File: src/rtl/hazard_ctrl_pkg.sv
// hazard_ctrl_pkg: shared state encoding, widths, NOP encoding and the register-match helper.
package hazard_ctrl_pkg;
  localparam int HC_REG_ADDR_W = 5;
  localparam logic [31:0] HC_NOP = 32'h0000_0013;
  typedef enum logic {RUN = 1'b0, HOLD1 = 1'b1} hc_state_t;
  function automatic logic reg_match(input logic use_src, input logic [HC_REG_ADDR_W-1:0] src,
                                     input logic wr, input logic [HC_REG_ADDR_W-1:0] dst);
    return use_src && wr && (dst != '0) && (src == dst);
  endfunction
endpackage

File: src/rtl/hazard_ctrl_detect.sv
// hazard_detect: combinational RAW match of ID sources against EX/MEM producers.
// FWD_PATH_EN selects the forwarding variant (only an EX load stalls, one cycle).
module hazard_detect import hazard_ctrl_pkg::*; #(
  parameter int REG_ADDR_W = HC_REG_ADDR_W
) (
  input  logic [REG_ADDR_W-1:0] id_rs1,
  input  logic [REG_ADDR_W-1:0] id_rs2,
  input  logic                  id_use_rs1,
  input  logic                  id_use_rs2,
  input  logic [REG_ADDR_W-1:0] ex_rd,
  input  logic                  ex_reg_write,
  input  logic                  ex_mem_read,
  input  logic [REG_ADDR_W-1:0] mem_rd,
  input  logic                  mem_reg_write,
  output logic                  h1,
  output logic                  h2
);
  logic ex_hit, mem_hit;
  assign ex_hit  = reg_match(id_use_rs1, id_rs1, ex_reg_write, ex_rd) ||
                   reg_match(id_use_rs2, id_rs2, ex_reg_write, ex_rd);
  assign mem_hit = reg_match(id_use_rs1, id_rs1, mem_reg_write, mem_rd) ||
                   reg_match(id_use_rs2, id_rs2, mem_reg_write, mem_rd);
`ifdef FWD_PATH_EN
  logic unused_mem;
  assign unused_mem = mem_hit;
  assign h2 = 1'b0;
  assign h1 = ex_hit && ex_mem_read;
`else
  logic unused_ld;
  assign unused_ld = ex_mem_read;
  assign h2 = ex_hit;
  assign h1 = !ex_hit && mem_hit;
`endif
endmodule

File: src/rtl/hazard_ctrl.sv
// hazard_ctrl: RAW stall / branch squash controller with stall and flush counters.
// Build option FWD_PATH_EN (see hazard_detect) turns EX/MEM stalls into load-use-only stalls.
module hazard_ctrl import hazard_ctrl_pkg::*; #(
  parameter int REG_ADDR_W = HC_REG_ADDR_W,
  parameter int CNT_W      = 32
) (
  input  logic                  clk,
  input  logic                  Reset,
  input  logic [REG_ADDR_W-1:0] id_rs1,
  input  logic [REG_ADDR_W-1:0] id_rs2,
  input  logic                  id_use_rs1,
  input  logic                  id_use_rs2,
  input  logic [REG_ADDR_W-1:0] ex_rd,
  input  logic                  ex_reg_write,
  input  logic                  ex_mem_read,
  input  logic [REG_ADDR_W-1:0] mem_rd,
  input  logic                  mem_reg_write,
  input  logic                  BranchTK,
  output logic                  stall,
  output logic                  stall_twice,
  output logic                  if_id_hold,
  output logic                  if_id_flush,
  output logic                  id_ex_bubble,
  output logic [CNT_W-1:0]      stall_cycles,
  output logic [CNT_W-1:0]      flush_events
);
  hc_state_t state_q, state_d;
  logic [CNT_W-1:0] stall_cnt_q, stall_cnt_d, flush_cnt_q, flush_cnt_d;
  logic h1, h2;
  hazard_detect #(.REG_ADDR_W(REG_ADDR_W)) u_detect (
    .id_rs1(id_rs1), .id_rs2(id_rs2), .id_use_rs1(id_use_rs1), .id_use_rs2(id_use_rs2),
    .ex_rd(ex_rd), .ex_reg_write(ex_reg_write), .ex_mem_read(ex_mem_read),
    .mem_rd(mem_rd), .mem_reg_write(mem_reg_write), .h1(h1), .h2(h2)
  );
  // HOLD1 holds unconditionally; a taken branch overrides any hold.
  always_comb begin
    stall        = !Reset && !BranchTK && (state_q == HOLD1 || h1 || h2);
    stall_twice  = !Reset && !BranchTK && state_q == RUN && h2;
    if_id_hold   = stall;
    if_id_flush  = !Reset && BranchTK;
    id_ex_bubble = stall || if_id_flush;
    state_d      = stall_twice ? HOLD1 : RUN;
    stall_cnt_d  = stall_cnt_q + {{(CNT_W-1){1'b0}}, stall};
    flush_cnt_d  = flush_cnt_q + {{(CNT_W-1){1'b0}}, BranchTK};
  end
  always_ff @(posedge clk) begin
    if (Reset) begin
      state_q     <= RUN;
      stall_cnt_q <= '0;
      flush_cnt_q <= '0;
    end else begin
      state_q     <= state_d;
      stall_cnt_q <= stall_cnt_d;
      flush_cnt_q <= flush_cnt_d;
    end
  end
  assign stall_cycles = stall_cnt_q;
  assign flush_events = flush_cnt_q;
endmodule
File: config.mk
export PLATFORM = asap7
export DESIGN_NAME = hazard_ctrl
export DESIGN_NICKNAME = d
export VERILOG_FILES = /design/src/rtl/hazard_ctrl_pkg.sv /design/src/rtl/hazard_ctrl_detect.sv /design/src/rtl/hazard_ctrl.sv
export SDC_FILE = /design/constraint.sdc
export NUM_CORES = 1
export LEC_CHECK = 0
export BUFFER_PORTS_ARGS = -buffer_cell BUFx2_ASAP7_75t_R
export CAP_MARGIN = 20
export CORE_UTILIZATION = 54
export CORNER = BC
export CTS_CLUSTER_SIZE = 20
export DETAILED_ROUTE_END_ITERATION = 10
export PLACE_DENSITY_LB_ADDON = 0.2
export SYNTH_ARGS = -nofsm -noshare
export SYNTH_HDL_FRONTEND = slang
export SYNTH_HIERARCHICAL = 1
export SYNTH_MINIMUM_KEEP_SIZE = 0
export SYNTH_SLANG_ARGS = --single-unit
File: constraint.sdc
# times in ps, capacitances in fF
create_clock -name clk -period 280 [get_ports clk]
set_clock_uncertainty 20 [all_clocks]
set_input_delay 28 -clock clk [delete_from_list [all_inputs] [get_ports clk]]
set_output_delay 28 -clock clk [all_outputs]
set_load 10 [all_outputs]
==> results.cfg, run 1 <==
[setup_path]
crit_path_end_kind = output pin
critPathKind = in -> out
cp_max_fo = 7
cp.required_ps = 232
cp_data_arrival_time_ps = 224
start_kind = primary input

[synth]
syn_nets = 432
synthTopCellsByArea = DFFHQNx1, XNOR2x2, INVx1
synth_common_cells = INVx1, DFFHQNx1, AND3x1, OR3x1, XNOR2x2
synth_most_common_cell = INVx1
syn_area_um2 = 51.6
synth_cells = 404
synth_flop_cell = DFFHQNx1
yosys_warnings = 33
yosysTopAreaCellShare = 0.367
ys_ff_latch = 65
seq_area_frac_synth = 0.367
syn_area_per_cell_um2 = 0.128
ys_types = 32
synth_top_area_cell = DFFHQNx1
synth-async-reset-ratio = 0

[floorplan]
num_rows = 35
die_y_um = 11.8
num_io_pins = 97
die_x_um = 11.8
dieArea_um2 = 139
start_util = 0.562
core_area_um2 = 91.9

[grt]
grt_start_max_net_pins = 33
grt_pass1_vias = 3830
grt_overflow = 0
grt_first_pass_wirelength_mm = 1.67
grt_usage = 0.0913

[timing]
tns_ps = 0
holdWs_ps = 3.90
drv_slew = 0
hold_viol = 0
period_share = 0.973
setup_ws_ps = 7.68
final.min_clock_period_ps = 272
worstMarginPinSlew_ps = 62.0
relSlewSlack = 0.806
rsz0062_at_grt = no
max_freq_ghz = 3.67
setup_viol = 0

[drt]
top_layer = M5
routed-wl-m3_um = 478
via_per_inst = 6.48
antenna_left = 0
wl_m4_um = 102
drt-pass1-iter-count = 4
routed_wl_mm = 1.01
drc_errors = 0
dr_total_vias = 3830
wl_m2_um = 396
drt-initial-drc-count = 134
wl_per_cell_um = 1.71

[clock_tree]
worstSkewPairLatency_ps = 46
clk_pin_slew_worst_paths_ps = 25
clkSinkCount = 65
cts_setup_buffers = 0
cts_htree_levels = 3
cts_tree = built
numCtsBuffers = 9
root_buffer = BUFx2
cts.path.max_buffers = 2

[placement]
numPortBuffers = 95
dp_slack_ps = -12.8
place_congestion = 0.547
dp_hpwl_um = 815

[run]
maxCapViolCount = 0

[finish]
finalNetCount = 546
num_antenna_cells = 0
drive_above_1_share = 0.432
fill_cells = 542
area_growth_pct = 21.9

[run_status]
run_status = finished clean

[power_and_ir_drop]
worst_ir_drop_vdd_mv = 3.76
powerDensity_mw_per_mm2 = 10600
power_uw = 666
static-leakage-power_nw = 42.1

[min_path]
worstHoldPathType = in -> reg
flip-flops by register name, summed over array words and instances, names as in the netlist:
name,flops
flush_events,32
stall_cycles,32
state_q,1
through the flow:
step / instances / util / instance area [µm²]
6_report: 591 / 0.685 / 63.0
3_5_place_dp: 575 / 0.666 / 61.2
5_1_grt: 591 / 0.685 / 63.0
3_3_place_gp: 575 / 0.666 / 61.2
4_1_cts: 591 / 0.685 / 62.9
2_1_floorplan: 404 / - / 51.6
cell families after synthesis:
family,Yosys count,synth area share
AND/OR/NAND/NOR,167,0.310
AO/OA/AOI/OAI,46,0.115
XOR/XNOR,39,0.121
buffers and inverters,87,0.0864
flip-flops,65,0.367
path summary, 6_finish.rpt:
| kind | depth (start not counted) | slack, ps | endpoint | start |
|---|---|---|---|---|
| setup reg to reg | 5 | 20 | flush_events[30]$_SDFF_PP0_ | flush_events[10]$_SDFF_PP0_ |
| setup / recovery | 10 | 8 | id_ex_bubble | mem_rd[2] |
| hold reg to reg | 1 | 23 | stall_cycles[14]$_SDFF_PP0_ | stall_cycles[14]$_SDFF_PP0_ |
| hold / removal | 4 | 4 | flush_events[1]$_SDFF_PP0_ | BranchTK |
metal layers:
| layer | vias up | GRT usage |
|---|---|---|
| M1 | 1592 | - |
| M2 | 1996 | 0.194 |
| M3 | 196 | 0.179 |
| M4 | 46 | 0.0441 |
| M5 | 0 | 0.0303 |
| M6 | 0 | 0 |
| M7 | - | 0 |
worst max-delay path, cell delays in order:
cell      delay, ps
BUFx2            15
XOR2x1           18
OR4x1            27
OA33x2           30
AOI211x1         12
NOR2x1           11
AO21x2           27
INVx2            13
OR2x2            17
BUFx2            25
what timing repair did:
| action | in CTS | in global routing |
|---|---|---|
| hold buffers | 2 | 0 |
| gates cloned | 0 | 0 |
| gates resized for setup | 1 | 1 |
| pin swaps | 0 | 0 |
| endpoints found under the setup margin | 1 | 1 |
| hold endpoints to repair | 13 | 0 |
where the power goes:
group,leakage (nW),total [mW],internal (mW),switching (mW)
logic,30.2,0.0626,0.0332,0.0294
registers,10.7,0.350,0.349,0.00144
clock network,1.26,0.253,0.129,0.124
placed cells by master (no fill, tap or decap), types with 3 or more instances in the layout:
| cell | synthesis | routed |
|---|---|---|
| DFFHQNx1 | 65 | 65 |
| BUFx3 | 2 | 18 |
| XNOR2x2 | 29 | 29 |
| AO31x2 | 4 | 4 |
| OR2x2 | 8 | 8 |
| OAI21x1 | 13 | 13 |
| OR5x1 | 14 | 14 |
| NOR2x1 | 5 | 5 |
| OR3x1 | 30 | 30 |
| AOI21x1 | 4 | 4 |
| AND4x1 | 4 | 4 |
| OA21x2 | 8 | 8 |
| AO21x1 | 8 | 7 |
| NAND2x1 | 14 | 14 |
| NOR3x1 | 4 | 4 |
| OR4x1 | 25 | 25 |
| AND2x2 | 23 | 23 |
| OR3x4 | 3 | 3 |
| INVx1 | 73 | 72 |
| AND3x1 | 32 | 32 |
| BUFx2 | 9 | 107 |
| XOR2x2 | 9 | 9 |
| AOI211x1 | 4 | 4 |
area by class of cell:
type / count / area (µm²) / share of cell area
sequential: 65 / 19.0 / 0.301
clock buffer: 13 / 1.52 / 0.0241
multi-input combinational: 252 / 28.2 / 0.448
clock inverter: 1 / 0.0729 / 0.00116
inverter: 73 / 3.21 / 0.0509
tap: 70 / 2.04 / 0.0324
timing repair buffer: 117 / 8.94 / 0.142
Power figures use the tool's default switching activity.
==> run 2, diff against run 1 <==
--- a/config.mk
+++ b/config.mk
@@ -7,7 +7,8 @@
 export LEC_CHECK = 0
 export BUFFER_PORTS_ARGS = -buffer_cell BUFx2_ASAP7_75t_R
 export CAP_MARGIN = 20
-export CORE_UTILIZATION = 54
+export CORE_MARGIN = 1.5
+export CORE_UTILIZATION = 49
 export CORNER = BC
 export CTS_CLUSTER_SIZE = 20
 export DETAILED_ROUTE_END_ITERATION = 10
==> constraint.sdc (replaced) <==
# times in ps, capacitances in fF
create_clock -name clk -period 240 [get_ports clk]
set_clock_uncertainty 20 [all_clocks]
set_input_delay 24 -clock clk [delete_from_list [all_inputs] [get_ports clk]]
set_output_delay 24 -clock clk [all_outputs]
set_load 10 [all_outputs]
==> run 2 against run 1 <==
Compared with the run above: the flow now finishes with violations (setup timing); utilization is 3.6 points lower; register-to-register slack lost 15 ps; critical path depth increased by 1; power increased by 7.2%; clock-buffer cell count up 2; flip-flop and latch count stayed put; sequential share of layout area is 1.5 points lower; largest power group unchanged.
==> results.cfg, run 2 (synthesized netlist as in run 1, its figures left out) <==
[clock_tree]
cts_tree = built
numCtsBuffers = 9
worstSkewPairLatency_ps = 45
cts.path.max_buffers = 2
root_buffer = BUFx2
clk_pin_slew_worst_paths_ps = 21
clkSinkCount = 65
cts_htree_levels = 3

[drt]
dr_total_vias = 3959
wl_per_cell_um = 1.76
via_per_inst = 6.35
drc_errors = 0
routed_wl_mm = 1.10
drt-initial-drc-count = 55
antenna_left = 0
drt-pass1-iter-count = 4

[timing]
max_freq_ghz = 4.04
drv_slew = 0
setup_viol = 3
worstMarginPinSlew_ps = 69.6
final.min_clock_period_ps = 247
relSlewSlack = 0.783
hold_viol = 0
setup_ws_ps = -7.48
holdWs_ps = 2.90
period_share = 1.03
tns_ps = -14.2
rsz0062_at_grt = yes

[finish]
fill_cells = 562
mostFrequentLayoutCell = BUFx2
final_core_util = 0.650
design_area_um2 = 66.2
num_antenna_cells = 0
finalNetCount = 573
layout_common_cells = BUFx2, INVx1, DFFHQNx1
area_growth_pct = 28.3
drive_above_1_share = 0.464

[grt]
grt_overflow = 0
grt_start_max_net_pins = 36
grt_pass1_vias = 3860
grt_first_pass_wirelength_mm = 1.79
grt_usage = 0.0761

[placement]
dp_slack_ps = -39.3
placed_area_um2 = 63.4
place_congestion = 0.538
dp_hpwl_um = 883
numPortBuffers = 95

[floorplan]
core_area_um2 = 102
die_y_um = 13.3
start_util = 0.506
num_io_pins = 97
die_x_um = 13.3
dieArea_um2 = 176
num_rows = 37

[run]
maxCapViolCount = 0

[min_path]
worstHoldPathType = in -> reg

[setup_path]
cp.required_ps = 196
start_kind = primary input
critPathKind = in -> out
cp_max_fo = 4
cp_data_arrival_time_ps = 203
crit_path_end_kind = output pin

[power_and_ir_drop]
powerDensity_mw_per_mm2 = 10800
worst_ir_drop_vdd_mv = 4.21
static-leakage-power_nw = 47.2

[run_status]
run_status = complete, but fails checks
violations = setup timing
run 2: critical path, stage by stage:
cell and delay, ps:
BUFx4f 11, XOR2x1 17, OR4x1 26, OA33x2 29
AOI211x1 13, NOR2x1 11, AO21x2 21, BUFx6f 14
INVx4 6, OR2x2 14, BUFx6f 15
run 2: path summary, 6_finish.rpt:
check                              startpoint                          end  slack (ps)  depth (start not counted)
setup / recovery                    id_rs1[2]                 id_ex_bubble          -7                         11
hold / removal                       BranchTK           state_q$_SDFF_PP0_           3                          5
setup reg to reg   flush_events[8]$_SDFF_PP0_  flush_events[18]$_SDFF_PP0_           5                          6
hold reg to reg   stall_cycles[14]$_SDFF_PP0_  stall_cycles[14]$_SDFF_PP0_          22                          1
run 2: timing repair:
item                       in CTS  in global routing
hold buffers                    2                  0
hold endpoints to repair       12                  0
resized for setup              42                  1
setup endpoints to repair       3                 16
setup buffers                   2                  2
pin swaps                      19                  4
cloned                          0                  0
run 2: routing by layer:
| metal | vias to the layer above | routed length [µm] | GRT usage |
|---|---|---|---|
| M3 | 215 | 512 | 0.147 |
| M6 | 0 | 0 | 0 |
| M7 | - | 0 | 0 |
| M2 | 2051 | 430 | 0.162 |
| M4 | 47 | 124 | 0.0428 |
| M1 | 1646 | - | - |
| M5 | 0 | 31 | 0.0208 |
run 2: where the power goes:
part | leakage (nW) | total, mW | switching, mW | internal [mW]
registers | 10.8 | 0.408 | 0.00108 | 0.407
clock network | 0.696 | 0.222 | 0.136 | 0.0859
logic | 35.7 | 0.0835 | 0.0362 | 0.0473
run 2: layout make-up:
type | instances | area [µm²] | share of cell area
Clock buffer | 15 | 1.14 | 0.0172
Inverter | 73 | 3.24 | 0.0489
Multi-Input combinational cell | 252 | 28.3 | 0.427
Sequential cell | 65 | 19.0 | 0.286
Tap cell | 74 | 2.16 | 0.0326
Timing Repair Buffer | 144 | 12.4 | 0.188
run 2: stage by stage:
stage / cells / total power, mW
floorplan: 404 / 0.474
global placement: 602 / 0.500
detailed placement: 602 / 0.500
CTS: 621 / 0.716
global route: 623 / 0.730
finish: 623 / 0.713
==> run 3, diff against run 2 <==
--- a/config.mk
+++ b/config.mk
@@ -8,7 +8,7 @@
 export BUFFER_PORTS_ARGS = -buffer_cell BUFx2_ASAP7_75t_R
 export CAP_MARGIN = 20
 export CORE_MARGIN = 1.5
-export CORE_UTILIZATION = 49
+export CORE_UTILIZATION = 54
 export CORNER = BC
 export CTS_CLUSTER_SIZE = 20
 export DETAILED_ROUTE_END_ITERATION = 10
==> constraint.sdc (replaced) <==
# times in ps, capacitances in fF
create_clock -name clk -period 250 [get_ports clk]
set_clock_uncertainty 20 [all_clocks]
set_input_delay 25 -clock clk [delete_from_list [all_inputs] [get_ports clk]]
set_output_delay 25 -clock clk [all_outputs]
set_load 10 [all_outputs]
==> run 3 against run 2 <==
Compared with the run above: the flow now finishes without violations; global-route usage is 0.41 points higher; sequential power is 4% lower; flip-flop and latch count stayed put; non-clock buffer count is 10 lower; die area is 7.2% lower; power is 20% higher; worst hold slack worse by 0.42 ps; via count is 0.28% lower; sequential share of layout area is 0.35 points higher.
==> results.cfg, run 3 (synthesized netlist as in run 1, its figures left out) <==
[finish]
layout_common_cells = BUFx2, INVx1, DFFHQNx1
drive_above_1_share = 0.451
num_antenna_cells = 0
mostFrequentLayoutCell = BUFx2
area_growth_pct = 26.6
finalNetCount = 563
instances_no_fill = 609

[grt]
grt_pass1_vias = 3806
grt_overflow = 0
grt_usage = 0.0802
grt_first_pass_wirelength_mm = 1.74
grt_start_max_net_pins = 46

[floorplan]
die_y_um = 12.8
num_io_pins = 97
dieArea_um2 = 163
core_area_um2 = 91.9
die_x_um = 12.8
start_util = 0.562
num_rows = 35

[clock_tree]
worstSkewPairLatency_ps = 47
cts_htree_levels = 3
numCtsBuffers = 9
cts.path.max_buffers = 2
cts_tree = built
clk_pin_slew_worst_paths_ps = 24
root_buffer = BUFx2
clkSinkCount = 65

[placement]
dp_hpwl_um = 842
place_congestion = 0.548
numPortBuffers = 95
placed_cells = 588

[power_and_ir_drop]
worst_ir_drop_vdd_mv = 5.57
p_clk_frac = 0.457
swShare = 0.217
intPower_uw = 670
powerDensity_mw_per_mm2 = 13100
sequentialPowerShare = 0.459
static-leakage-power_nw = 45.8
p_comb_frac = 0.084
power_switching_uw = 185

[setup_path]
cp.required_ps = 205
cp_data_arrival_time_ps = 201
cp_max_fo = 4
cpPeakStageDelay_ps = 29
crit_chain = BUFx2 > XOR2x2 > OR4x1 > OA33x2 > AOI211x1 > NOR2x1 > AO21x2 > INVx3 > OR2x2 > BUFx6f
slowest_stage = OA33x2
r2r-start = flush_events[6]$_SDFF_PP0_
critPathKind = in -> out
startpoint = mem_rd[3]
crit_path_end_kind = output pin
start_kind = primary input

[drt]
drt-initial-drc-count = 47
drc_errors = 0
drt-pass1-iter-count = 2
antenna_left = 0
dr_total_vias = 3948
wl_per_cell_um = 1.75
routed_wl_mm = 1.06
via_per_inst = 6.48

[timing]
worstMarginPinSlew_ps = 59.5
tns_ps = 0
setup_viol = 0
final.min_clock_period_ps = 246
max_freq_ghz = 4.07
period_share = 0.983
relSlewSlack = 0.814
holdWs_ps = 2.47
drv_slew = 0
hold_viol = 0

[min_path]
min-delay-start = BranchTK
worstHoldPathType = in -> reg

[run]
maxCapViolCount = 0

[run_status]
run_status = finished clean
==> run 3: cell count changes in the layout (fill, tap and decap cells not counted), sizes merged <==
cell  change
INV       +1
BUF      -11
==> run 3: final cells by class <==
class | instances | area (µm²)
Sequential cell | 65 | 19.0
Fill cell | 489 | 26.5
Tap cell | 70 | 2.04
Timing Repair Buffer | 134 | 10.6
Multi-Input combinational cell | 252 | 28.2
Clock inverter | 1 | 0.0729
Clock buffer | 14 | 2.27
Inverter | 73 | 3.22
==> run 3: worst paths after layout <==
kind | end | slack, ps | cells after the start
max | id_ex_bubble | 4 | 10
min | state_q$_SDFF_PP0_ | 2 | 4
max reg2reg | flush_events[22]$_SDFF_PP0_ | 10 | 6
min reg2reg | stall_cycles[14]$_SDFF_PP0_ | 23 | 1
==> run 3: power by group through the flow <==
| stage | sequential [mW] | combinational [mW] | clock (mW) |
|---|---|---|---|
| final | 0.392 | 0.0720 | 0.391 |
| after global routing | 0.393 | 0.0743 | 0.407 |
| after CTS | 0.392 | 0.0713 | 0.395 |
| after detailed placement | 0.408 | 0.0690 | 0 |
| after global placement | 0.408 | 0.0685 | 0 |
| after floorplan | 0.408 | 0.0468 | 0 |
==> run 3: through the flow <==
stage | instance area (µm²) | utilization | power [mW] | setup slack, ps
finish | 65.4 | 0.712 | 0.856 | 4.28
global route | 65.4 | 0.712 | 0.874 | -0.148
CTS | 65.1 | 0.709 | 0.859 | 1.86
detailed placement | 62.4 | 0.679 | 0.477 | -31.3
global placement | 62.4 | 0.679 | 0.477 | -29.6
floorplan | 51.7 | - | 0.455 | -12.7
==> run 3: repair_timing <==
item	CTS	global route
resized for setup	5	3
endpoints found under the setup margin	3	3
pin swaps	4	6
hold buffers	4	0
endpoints found under the hold margin	23	0
setup buffers	1	2
==> run 3: worst max-delay path: cells and delay by family <==
| kind | cells | cell delay (ps) |
|---|---|---|
| compound gates | 3 | 64 |
| simple gates | 3 | 52 |
| buf+inv | 3 | 38 |
| xor+xnor | 1 | 19 |
==> run 3: per-layer routing <==
layer | track usage | wire (µm)
M2 | 0.166 | 410
M3 | 0.155 | 499
M4 | 0.0527 | 119
M5 | 0.0191 | 31
M6 | 0 | 2
M7 | 0 | 0
